==> config.mk <==
export PLATFORM = asap7
export DESIGN_NAME = popcnt_seq_flat
export DESIGN_NICKNAME = d
export VERILOG_FILES = /design/src/rtl/popcnt_seq_if.sv /design/src/rtl/popcnt_seq.sv /design/src/flat_wrapper.sv
export SDC_FILE = /design/constraint.sdc
export NUM_CORES = 1
export LEC_CHECK = 0
export ABC_AREA = 0
export BUFFER_PORTS_ARGS = -buffer_cell BUFx4_ASAP7_75t_R
export CAP_MARGIN = 5
export CORE_AREA = 1.5 1.5 8.4 9.3
export CORNER = TC
export CTS_CLUSTER_SIZE = 40
export DETAILED_ROUTE_END_ITERATION = 10
export DIE_AREA = 0 0 9.9 10.8
export PLACE_DENSITY = 0.84
export SYNTH_ARGS = -nofsm -noshare
export SYNTH_HDL_FRONTEND = slang
export SYNTH_SLANG_ARGS = --single-unit
==> constraint.sdc <==
# times in ps, capacitances in fF
create_clock -name clk -period 755 [get_ports clk]
set_clock_uncertainty 15 [all_clocks]
set_input_delay 188.75 -clock clk [delete_from_list [all_inputs] [get_ports clk]]
set_output_delay 188.75 -clock clk [all_outputs]
set_load 0.5 [all_outputs]
==> src/rtl/popcnt_seq_if.sv <==
// Handshake bundle for the sequential popcount engine.
// Master drives words and abort; slave returns counts.
interface popcnt_seq_if #(
    parameter int WIDTH = 28
);
    localparam int NCHUNK = WIDTH / 7;
    localparam int CNT_W  = $clog2(WIDTH + 1);
    localparam int CYC_W  = $clog2(NCHUNK + 1);

    logic             clr;
    logic             in_valid;
    logic [WIDTH-1:0] in_data;
    logic             in_ready;
    logic             out_valid;
    logic [CNT_W-1:0] out_count;
    logic [CYC_W-1:0] out_cycles;
    logic             out_ready;
    logic             busy;

    modport master (
        output clr,
        output in_valid,
        output in_data,
        output out_ready,
        input  in_ready,
        input  out_valid,
        input  out_count,
        input  out_cycles,
        input  busy
    );

    modport slave (
        input  clr,
        input  in_valid,
        input  in_data,
        input  out_ready,
        output in_ready,
        output out_valid,
        output out_count,
        output out_cycles,
        output busy
    );
endinterface

==> src/rtl/popcnt_seq.sv <==
// Sequential population count: one 7:3 counter time-shared
// over the word, low chunk first, with early termination.
module pCntr_7_3 (
    input  logic [6:0] x_i,
    output logic [2:0] s_o
);
    logic s0, c0, s1, c1, s2, c2, s3, c3;

    // Full-adder tree: three weight-1 FAs, one weight-2 FA.
    assign {c0, s0} = x_i[0] + x_i[1] + x_i[2];
    assign {c1, s1} = x_i[3] + x_i[4] + x_i[5];
    assign {c2, s2} = s0 + s1 + x_i[6];
    assign {c3, s3} = c0 + c1 + c2;
    assign s_o = {c3, s3, s2};
endmodule

module popcnt_seq #(
    parameter int WIDTH = 28
) (
    input logic         clk,
    input logic         rst_n,
    popcnt_seq_if.slave bus
);
    localparam int NCHUNK = WIDTH / 7;
    localparam int CNT_W  = $clog2(WIDTH + 1);
    localparam int CYC_W  = $clog2(NCHUNK + 1);

    typedef enum logic [1:0] {
        IDLE = 2'd0,
        RUN  = 2'd1,
        DONE = 2'd2
    } state_t;

    state_t           state_q;
    logic [WIDTH-1:0] sh_q, sh_d;
    logic [CNT_W-1:0] acc_q, acc_d;
    logic [CYC_W-1:0] cyc_q, cyc_d;
    logic [2:0]       s;
    logic             last;

    pCntr_7_3 u_cntr (
        .x_i (sh_q[6:0]),
        .s_o (s)
    );

    always_comb begin
        sh_d  = sh_q >> 7;
        acc_d = acc_q + CNT_W'(s);
        cyc_d = cyc_q + CYC_W'(1);
        last  = (sh_d == '0)
             || (cyc_d == CYC_W'(NCHUNK));
    end

    always_ff @(posedge clk or negedge rst_n) begin
        if (!rst_n) begin
            state_q <= IDLE;
            sh_q    <= '0;
            acc_q   <= '0;
            cyc_q   <= '0;
        end else if (bus.clr) begin
            state_q <= IDLE;
            sh_q    <= '0;
            acc_q   <= '0;
            cyc_q   <= '0;
        end else begin
            unique case (state_q)
                IDLE: begin
                    if (bus.in_valid) begin
                        sh_q    <= bus.in_data;
                        acc_q   <= '0;
                        cyc_q   <= '0;
                        state_q <= RUN;
                    end
                end
                RUN: begin
                    sh_q  <= sh_d;
                    acc_q <= acc_d;
                    cyc_q <= cyc_d;
                    if (last) state_q <= DONE;
                end
                DONE: begin
                    if (bus.out_ready) state_q <= IDLE;
                end
                default: state_q <= IDLE;
            endcase
        end
    end

    // Result registers are acc/cyc themselves; they
    // are frozen while the FSM sits in DONE.
    assign bus.in_ready   = (state_q == IDLE) && !bus.clr;
    assign bus.out_valid  = (state_q == DONE);
    assign bus.busy       = (state_q != IDLE);
    assign bus.out_count  = acc_q;
    assign bus.out_cycles = cyc_q;
endmodule

==> src/flat_wrapper.sv <==
// flat-port wrapper written by rule: the top's interface ports become plain ports
module popcnt_seq_flat 
#(
    parameter int WIDTH = 28
)
  (clk, rst_n, bus_clr, bus_in_valid, bus_in_data, bus_out_ready, bus_in_ready, bus_out_valid, bus_out_count, bus_out_cycles, bus_busy);
  popcnt_seq_if #(.WIDTH(WIDTH)) bus_i ();
  input logic clk;
  input logic rst_n;
  input wire logic [$bits(bus_i.clr)-1:0] bus_clr;
  input wire logic [$bits(bus_i.in_valid)-1:0] bus_in_valid;
  input wire logic [$bits(bus_i.in_data)-1:0] bus_in_data;
  input wire logic [$bits(bus_i.out_ready)-1:0] bus_out_ready;
  output wire logic [$bits(bus_i.in_ready)-1:0] bus_in_ready;
  output wire logic [$bits(bus_i.out_valid)-1:0] bus_out_valid;
  output wire logic [$bits(bus_i.out_count)-1:0] bus_out_count;
  output wire logic [$bits(bus_i.out_cycles)-1:0] bus_out_cycles;
  output wire logic [$bits(bus_i.busy)-1:0] bus_busy;
  assign bus_i.clr = bus_clr;
  assign bus_i.in_valid = bus_in_valid;
  assign bus_i.in_data = bus_in_data;
  assign bus_i.out_ready = bus_out_ready;
  assign bus_in_ready = bus_i.in_ready;
  assign bus_out_valid = bus_i.out_valid;
  assign bus_out_count = bus_i.out_count;
  assign bus_out_cycles = bus_i.out_cycles;
  assign bus_busy = bus_i.busy;
  popcnt_seq #(.WIDTH(WIDTH)) u_core (.clk(clk), .rst_n(rst_n), .bus(bus_i));
endmodule
==> flow_summary.json, run 1 <==
{
  "cts_sinks": 38,
  "io_buffers": 43,
  "syn_inst": 198,
  "whs_ps": 47.9,
  "min_path_cells": 1,
  "synth_compound_area_frac": 0.276,
  "drc": 0,
  "worst-path-buf-inv": 1,
  "swShare": 0.377,
  "maxSlewViolCount": 0,
  "synthFlopType": "DFFASRHQNx1",
  "cp_top_family": "adder cells",
  "pwr-share-comb": 0.444,
  "synth_top_area_share": 0.482,
  "nNetsFinal": 312,
  "dieArea_um2": 107,
  "vias_per_cell": 6.45,
  "htreeDepth": 2,
  "fin_cells": 332,
  "place_congestion": 0.519,
  "ys_types": 33,
  "cp_max_fo": 3,
  "cts_inserted_buffers": 5,
  "endpoint_kind": "flop",
  "synth_seq_area_share": 0.482,
  "syn_avg_cell_area_um2": 0.151,
  "die_w_um": 9.90,
  "ys_warn_count": 1,
  "diodes": 0,
  "ant_nets": 0,
  "syn_to_final_growth_pct": 25.1,
  "clock.fmax_ghz": 2.04,
  "grt_pass1_vias": 2013,
  "synthArstFlopShare": 1.00,
  "reg2regPathDepth": 9,
  "cts_tree": "done",
  "min_period_ps": 490,
  "synth_commonest_cells": "43 x INVx1, 38 x DFFASRHQNx1, 21 x OA21x2",
  "grt_max_degree": 39,
  "synth-adder-area-share": 0.0273,
  "clk_latency_ps": 54,
  "status": "finished, final reports clean",
  "cts-root-buf": "BUFx2",
  "finalHoldViolations": 0,
  "drive_above_1_share": 0.344,
  "gr-total-overflow": 0,
  "tns_ps": 0,
  "critPathSlowestCell": "FAx1",
  "hold_class": "flop to flop",
  "synth_simple_gate_area_frac": 0.0986,
  "yosys.area_share.xor_xnor": 0.0107,
  "crit_top_cell": "FAx1",
  "final_util": 0.721,
  "rsz0062_at_grt": "false",
  "use_m4": 0.0332,
  "pwr-share-seq": 0.352,
  "p_per_area_nw_per_um2": 4830,
  "routed-wl-m3_um": 300,
  "synth-seq-cells": 38,
  "fin_crit_sh": 0.650,
  "yosysTopAreaCell": "DFFASRHQNx1",
  "cts_hold_buf": 0,
  "start_util": 0.576,
  "cts_setup_buffers": 0,
  "grt_pass1_wl_um": 941,
  "cp.required_ps": 776,
  "crit_arrival_ps": 512,
  "wl_per_cell_um": 1.78,
  "dr.pass1.iters": 4,
  "critPathLaunchType": "flop",
  "synth_area_um2": 29.9,
  "setup_viol": 0,
  "path_class": "flop to flop",
  "wl_m4_um": 75,
  "pwr-share-clk": 0.204,
  "use_m3": 0.144,
  "worstPathCellList": "INVx1, FAx1, FAx1, FAx1, NAND2x1, AND2x2, AO21x1, AND4x1, AO221x2",
  "p_leak_uw": 0.0245,
  "num_vias": 2140,
  "busiest_layer": "M3",
  "p_sw_uw": 68.2,
  "clk_pin_slew_ps": 34,
  "std_cell_rows": 28,
  "yosys-top-cells-area": "DFFASRHQNx1 48%, AO221x1 8.3%, OA21x2 7.2%, INVx1 6.3%, AO32x1 3.1%",
  "ir_worst_vdd_uv": 1090,
  "grt_use_m2": 0.138,
  "relSlewSlack": 0.439,
  "die_h_um": 10.8,
  "synth_comb_area_leader": "compound AO/OA/AOI/OAI gates",
  "placed_cells": 324,
  "clk_path_buf_depth": 2,
  "grtUsageTotal": 0.0695,
  "cap_violations": 0,
  "io_pins": 44,
  "cpPeakStageDelay_ps": 105,
  "synth.most_common_cell": "INVx1",
  "p_int_uw": 112,
  "max_slew.worst_pin.slew_ps": 180,
  "wl_m2_um": 192,
  "initialDrtViolationCount": 120,
  "cts_resized": 0,
  "core_um2": 51.8,
  "hpwl_um": 441,
  "path_depth": 9,
  "drt_wl_total_um": 590
}
metrics by stage:
step                      setup WS [ps]  total power, µW  area, µm²
after floorplan                     307              131       31.5
after global placement              278              143       36.3
after detailed placement            270              145       36.6
after CTS                           264              181       37.4
after global routing                240              188       37.4
final                               265              181       37.4
worst register-to-register path: stages (launching register included):
cell         delay, ps
DFFASRHQNx1         61
INVx1               21
FAx1                75
FAx1                53
FAx1               105
NAND2x1             32
AND2x2              29
AO21x1              28
AND4x1              33
AO221x2             22
per-layer routing:
metal / part of all wire / up-vias
M1: - / 802
M4: 0.13 / 25
M3: 0.51 / 154
M7: 0 / -
M2: 0.33 / 1159
M6: 0 / 0
M5: 0.037 / 0
power groups by stage:
stage          sequential [µW]  combinational (µW)  clock (µW)
2_1_floorplan             63.0                67.5           0
3_3_place_gp              65.0                78.5           0
3_5_place_dp              65.2                80.0           0
4_1_cts                   63.6                80.2        37.4
5_1_grt                   64.2                84.2        39.3
6_report                  63.5                80.2        36.9
cells by family (layout without fill, tap and decap cells):
family,Yosys count,after routing
buffers and inverters,55,96
and+or+nand+nor,30,30
AOI/OAI and AO/OA,68,68
other,1,38
adders and majority gates,4,4
DFF,38,38
xor gates and xnor gates,2,2
cell type report:
class / count / area, µm²
fillers: 268 / 14.5
multi-input cells: 104 / 12.3
tie cells: 38 / 1.66
well taps: 56 / 1.63
flip-flops and latches: 38 / 14.4
clock buffers: 8 / 0.816
repair buffers: 44 / 4.59
inverters: 44 / 1.94
state kept, by name, summed over array words and instances, names as in the netlist:
signal / flops
u_core.bus.out_count: 5
u_core.state_q: 2
u_core.bus.out_cycles: 3
u_core.sh_q: 28
path summary, 6_finish.rpt:
kind | to | startpoint | slack (ps)
setup / recovery | u_core.bus.out_count[4] | u_core.sh_q[1] | 265
min in group asynchronous | u_core.bus.out_count[3] | rst_n | 129
hold reg to reg | u_core.bus.out_count[0] | u_core.bus.out_count[0] | 48
hold / removal | u_core.bus.out_count[0] | u_core.bus.out_count[0] | 48
max in group asynchronous | u_core.sh_q[19] | rst_n | 563
setup reg to reg | u_core.bus.out_count[4] | u_core.sh_q[1] | 265
cells in the final DEF (no fill, tap or decap), drive strengths merged:
master,n
BUF,52
INV,44
DFFASRHQN,38
TIEHI,38
OA21,21
AO221,18
AO21,9
AO32,8
AND2,6
AND4,6
NAND2,6
AO222,4
FA,4
AND3,4
OAI21,3
OR2,2
AOI21,2
XNOR2,2
OR3,2
NOR2,2
AO22,1
OAI22,1
NAND3,1
AND5,1
OA22,1
No activity file was read; power rests on OpenSTA's default activity.
==> inputs of run 2 (changes only) <==
--- a/config.mk
+++ b/config.mk
@@ -8,12 +8,12 @@
 export ABC_AREA = 0
 export BUFFER_PORTS_ARGS = -buffer_cell BUFx4_ASAP7_75t_R
 export CAP_MARGIN = 5
-export CORE_AREA = 1.5 1.5 8.4 9.3
+export CORE_AREA = 1.5 1.5 8.6 9.5
 export CORNER = TC
 export CTS_CLUSTER_SIZE = 40
 export DETAILED_ROUTE_END_ITERATION = 10
-export DIE_AREA = 0 0 9.9 10.8
-export PLACE_DENSITY = 0.84
+export DIE_AREA = 0 0 10.1 11
+export PLACE_DENSITY = 0.8
 export SYNTH_ARGS = -nofsm -noshare
 export SYNTH_HDL_FRONTEND = slang
 export SYNTH_SLANG_ARGS = --single-unit
==> constraint.sdc (replaced) <==
# times in ps, capacitances in fF
create_clock -name clk -period 510 [get_ports clk]
set_clock_uncertainty 15 [all_clocks]
set_input_delay 127.5 -clock clk [delete_from_list [all_inputs] [get_ports clk]]
set_output_delay 127.5 -clock clk [all_outputs]
set_load 0.5 [all_outputs]
==> run 2 against run 1 <==
Effect of this change: die area rose by 3.9%; total power rose by 45%; largest power group unchanged; register-to-register slack got worse by 190 ps; cell count rose by 1.2%; routed wire length did not move; worst hold slack improved by 0.71 ps; global-route usage fell by 0.36 points; combinational power rose by 53%; flip-flop and latch count did not move; setup slack got worse by 190 ps; sequential power rose by 48%.
==> flow_summary.json, run 2 (synthesized netlist as in run 1, its figures left out) <==
{
  "max_slew.worst_pin.slew_ps": 144,
  "cap_violations": 0,
  "layout_common_cells": "43 x INVx1, 43 x BUFx4, 38 x DFFASRHQNx1, 38 x TIEHIx1, 21 x OA21x2",
  "clock.fmax_ghz": 2.28,
  "grt_pass1_vias": 1982,
  "pwr-share-clk": 0.170,
  "critPathLaunchType": "flop",
  "setup_viol": 0,
  "cp.required_ps": 533,
  "wl_per_cell_um": 1.76,
  "cts-root-buf": "BUFx2",
  "std_cell_rows": 29,
  "nNetsFinal": 314,
  "swShare": 0.405,
  "vias_per_cell": 6.56,
  "crit_arrival_ps": 463,
  "endpoint_kind": "flop",
  "status": "finished, final reports clean",
  "p_leak_uw": 0.0242,
  "clk_pin_slew_ps": 37,
  "cts_resized": 0,
  "fin_cells": 336,
  "largest_reg_flops": 28,
  "dieArea_um2": 111,
  "syn_to_final_growth_pct": 24.8,
  "dr.pass1.iters": 4,
  "die_w_um": 10.1,
  "pwr-share-seq": 0.360,
  "htreeDepth": 2,
  "tns_ps": 0,
  "place_congestion": 0.548,
  "clk_path_buf_depth": 2,
  "clk_latency_ps": 55,
  "drc": 0,
  "maxUsedRoutingLayer": "M5",
  "fin_crit_sh": 0.861,
  "start_util": 0.539,
  "io_buffers": 43,
  "ir_worst_vdd_uv": 1380,
  "io_pins": 44,
  "placed_cell_area_um2": 36.7,
  "path_class": "flop to flop",
  "cp_max_fo": 3,
  "wl_m4_um": 70,
  "drt_wl_total_um": 590,
  "wl_m2_um": 192,
  "rsz0062_at_grt": "false",
  "cts_hold_buf": 0,
  "cts_setup_buffers": 0,
  "hold_class": "flop to flop",
  "fillers": 308,
  "core_um2": 55.4,
  "die_h_um": 11,
  "placed_cells": 328,
  "p_per_area_nw_per_um2": 7010,
  "grt_pass1_wl_um": 943,
  "grtUsageTotal": 0.0659,
  "maxSlewViolCount": 0,
  "cts_sinks": 38,
  "grt_max_degree": 39,
  "relSlewSlack": 0.549,
  "p_sw_uw": 106,
  "hpwl_um": 454,
  "cts_tree": "done",
  "routed-wl-m3_um": 305,
  "gr-total-overflow": 0,
  "design_area_um2": 37.3,
  "ant_nets": 0,
  "whs_ps": 48.6,
  "cts_inserted_buffers": 5,
  "drive_above_1_share": 0.349,
  "finalHoldViolations": 0,
  "p_int_uw": 155,
  "initialDrtViolationCount": 48,
  "diodes": 0,
  "regMostFlops": "u_core.sh_q",
  "min_period_ps": 439,
  "num_vias": 2203,
  "pwr-share-comb": 0.471
}
run 2: cell types whose count changed in the layout (fill, tap and decap cells not counted), sizes merged:
| cell | delta |
|---|---|
| INV | +3 |
| BUF | -1 |
run 2: worst paths after layout:
path | endpoint | slack (ps) | cells past startpoint | startpoint
hold / removal | u_core.bus.out_count[0] | 49 | 1 | u_core.bus.out_count[0]
setup / recovery | u_core.bus.out_count[4] | 71 | 10 | u_core.sh_q[0]
min in group asynchronous | u_core.bus.out_count[4] | 64 | 1 | rst_n
max in group asynchronous | u_core.sh_q[21] | 384 | 1 | rst_n
setup reg to reg | u_core.bus.out_count[4] | 71 | 10 | u_core.sh_q[0]
hold reg to reg | u_core.bus.out_count[0] | 49 | 1 | u_core.bus.out_count[0]
run 2: through the flow:
step / utilization / power, µW / setup WS (ps)
final: 0.673 / 261 / 70.7
after global routing: 0.673 / 271 / 48.8
after CTS: 0.673 / 262 / 67.0
after detailed placement: 0.662 / 219 / 73.1
after global placement: 0.662 / 217 / 80.2
after floorplan: - / 193 / 61.6
run 2: power groups by stage:
stage	clock [µW]	sequential, µW	combinational, µW
after CTS	45.1	94.1	123
after floorplan	0	93.3	100
after detailed placement	0	96.5	122
after global routing	47.7	95.0	129
final	44.3	94.1	123
after global placement	0	96.3	121
run 2: cell type report:
type	instances	area, µm²	share of cell area
clock buffers	5	0.365	0.00978
clock inverters	3	0.248	0.00665
inverters	44	1.94	0.0520
multi-input cells	104	12.3	0.330
flip-flops and latches	38	14.4	0.386
well taps	58	1.69	0.0454
tie cells	38	1.66	0.0446
repair buffers	46	4.65	0.125
run 2: worst max-delay path: stages (launching register included):
cell         delay [ps]
DFFASRHQNx1          62
INVx1                20
FAx1                 72
FAx1                 51
FAx1                 53
BUFx3                28
NAND2x1              13
AND2x2               27
AO21x1               28
AND4x1               32
AO221x2              22
run 2: routing by layer:
layer | global-route usage | vias to the layer above
M5 | 0.0234 | 0
M7 | 0 | -
M4 | 0.0315 | 29
M6 | 0 | 0
M2 | 0.134 | 1224
M3 | 0.133 | 144
M1 | - | 806
==> inputs of run 3 (changes only) <==
==> constraint.sdc (replaced) <==
# times in ps, capacitances in fF
create_clock -name clk -period 420 [get_ports clk]
set_clock_uncertainty 15 [all_clocks]
set_input_delay 105 -clock clk [delete_from_list [all_inputs] [get_ports clk]]
set_output_delay 105 -clock clk [all_outputs]
set_load 0.5 [all_outputs]
==> run 3 against run 2 <==
Effect of this change: global-route usage down 0.059 points; critical path depth did not move; critical path type unchanged; core utilization grew 0.45 points; the run now ends with negative setup slack unresolved; flip-flop and latch count unchanged; routed wire length down 1.2%; setup slack worse by 73 ps; cell area up 0.66%; die area did not move; count of clock-buffer cells in the layout up 1; fmax up 4.1%.
==> flow_summary.json, run 3 (synthesized netlist as in run 1, its figures left out) <==
{
  "status": "finished with violations",
  "violations": "negative setup slack",
  "pwr-share-seq": 0.355,
  "regMostFlops": "u_core.sh_q",
  "setup_ws_ps": -1.99,
  "cts-root-buf": "BUFx2",
  "diodes": 0,
  "die_w_um": 10.1,
  "p_per_area_nw_per_um2": 8600,
  "path_depth": 10,
  "htreeDepth": 2,
  "dr.pass1.iters": 4,
  "setup_viol": 1,
  "cp_top_family": "adder cells",
  "place_congestion": 0.552,
  "cts_tree": "done",
  "dieArea_um2": 111,
  "start_util": 0.539,
  "pre_cts_slack_ps": 3.16,
  "pwr-share-clk": 0.160,
  "num_vias": 2214,
  "crit_arrival_ps": 443,
  "reg2regPathDepth": 10,
  "relSlewSlack": 0.557,
  "final_util": 0.678,
  "ant_nets": 0,
  "path_class": "flop to flop",
  "clk_pin_slew_ps": 33,
  "layout_common_cells": "43 x BUFx4, 40 x INVx1, 38 x DFFASRHQNx1, 38 x TIEHIx1, 21 x OA21x2",
  "p_int_uw": 200,
  "critPathLaunchType": "flop",
  "gr-total-overflow": 0,
  "drt_wl_total_um": 583,
  "drc": 0,
  "die_h_um": 11,
  "core_um2": 55.4,
  "largest_reg_flops": 28,
  "cts_sinks": 38,
  "std_cell_rows": 29,
  "cp_max_fo": 3,
  "min_period_ps": 422,
  "worst-path-buf-inv": 2,
  "critPathSlowestCell": "FAx1",
  "cpPeakStageDelay_ps": 65,
  "drive_above_1_share": 0.366,
  "p_sw_uw": 123,
  "final_common_cell": "BUFx4",
  "crit_top_cell": "FAx1",
  "hpwl_um": 451,
  "pwr-share-comb": 0.484,
  "max_slew.worst_pin.slew_ps": 142,
  "grtUsageTotal": 0.0653,
  "io_pins": 44,
  "hold_class": "input port to async pin",
  "worstPathCellList": "INVx2, FAx1, FAx1, FAx1, BUFx3, NAND2x1, AND2x2, AO21x2, AND4x1, AO221x2",
  "p_leak_uw": 0.0247,
  "cts_inserted_buffers": 5,
  "clk_path_buf_depth": 2,
  "io_buffers": 43,
  "grt_pass1_wl_um": 946,
  "swShare": 0.382,
  "clk_latency_ps": 51,
  "clock.fmax_ghz": 2.37,
  "rsz0062_at_grt": "true",
  "fin_crit_sh": 1.00,
  "cp.required_ps": 441,
  "cap_violations": 0,
  "cts_hold_buf": 0,
  "fillers": 310,
  "maxSlewViolCount": 0,
  "initialDrtViolationCount": 48,
  "grt_max_degree": 39,
  "grt_pass1_vias": 2049,
  "ir_worst_vdd_uv": 1870,
  "syn_to_final_growth_pct": 25.6,
  "nNetsFinal": 317,
  "wl_per_cell_um": 1.73,
  "vias_per_cell": 6.57,
  "finalHoldViolations": 0,
  "endpoint_kind": "flop"
}
run 3: final cells by class:
cell class | count | area (µm²) | share of cell area
repair buffers | 49 | 4.91 | 0.131
inverters | 44 | 1.98 | 0.0528
flip-flops and latches | 38 | 14.4 | 0.384
well taps | 58 | 1.69 | 0.0451
multi-input cells | 104 | 12.3 | 0.329
clock buffers | 6 | 0.539 | 0.0144
tie cells | 38 | 1.66 | 0.0443
run 3: final timing paths:
check | from | end | slack (ps)
max reg2reg | u_core.sh_q[0] | u_core.bus.out_count[4] | -2
min reg2reg | u_core.bus.out_count[0] | u_core.bus.out_count[0] | 47
min | rst_n | u_core.bus.out_count[3] | 47
max | u_core.sh_q[0] | u_core.bus.out_count[4] | -2
min in group clk | u_core.bus.out_count[0] | u_core.bus.out_count[0] | 47
max in group asynchronous | rst_n | u_core.sh_q[14] | 312
run 3: metrics by stage:
stage / hold slack, ps / std cells / setup TNS (ps) / cell area (µm²) / power, µW
after floorplan: 46.1 / 235 / -12.4 / 31.5 / 235
after global placement: 49.5 / 330 / 0 / 36.9 / 264
after detailed placement: 49.4 / 330 / 0 / 36.9 / 266
after CTS: 47.9 / 336 / 0 / 37.4 / 316
after global routing: 48.4 / 337 / -24.0 / 37.5 / 335
final: 47.2 / 337 / -1.99 / 37.5 / 323
run 3: power by group through the flow:
stage / combinational (µW) / clock (µW) / sequential [µW]
6_report: 156 / 51.8 / 115
5_1_grt: 164 / 54.9 / 116
4_1_cts: 150 / 51.8 / 115
3_5_place_dp: 149 / 0 / 117
3_3_place_gp: 147 / 0 / 117
2_1_floorplan: 121 / 0 / 113
run 3: timing repair:
| item | 4_1_cts | 5_1_grt |
|---|---|---|
| resized for setup | 1 | 2 |
| pin swaps | 0 | 5 |
| setup endpoints to repair | 1 | 2 |
| hold endpoints to repair | 0 | 0 |
| setup buffers | 0 | 1 |
run 3: layer usage:
| layer | GRT usage | wire length [µm] | up-vias | share of wire |
|---|---|---|---|---|
| M1 | - | - | 810 | - |
| M2 | 0.130 | 188 | 1209 | 0.32 |
| M3 | 0.138 | 307 | 165 | 0.53 |
| M4 | 0.0326 | 69 | 30 | 0.12 |
| M5 | 0.0174 | 17 | 0 | 0.029 |
| M6 | 0 | 0 | 0 | 0 |
| M7 | 0 | 0 | - | 0 |
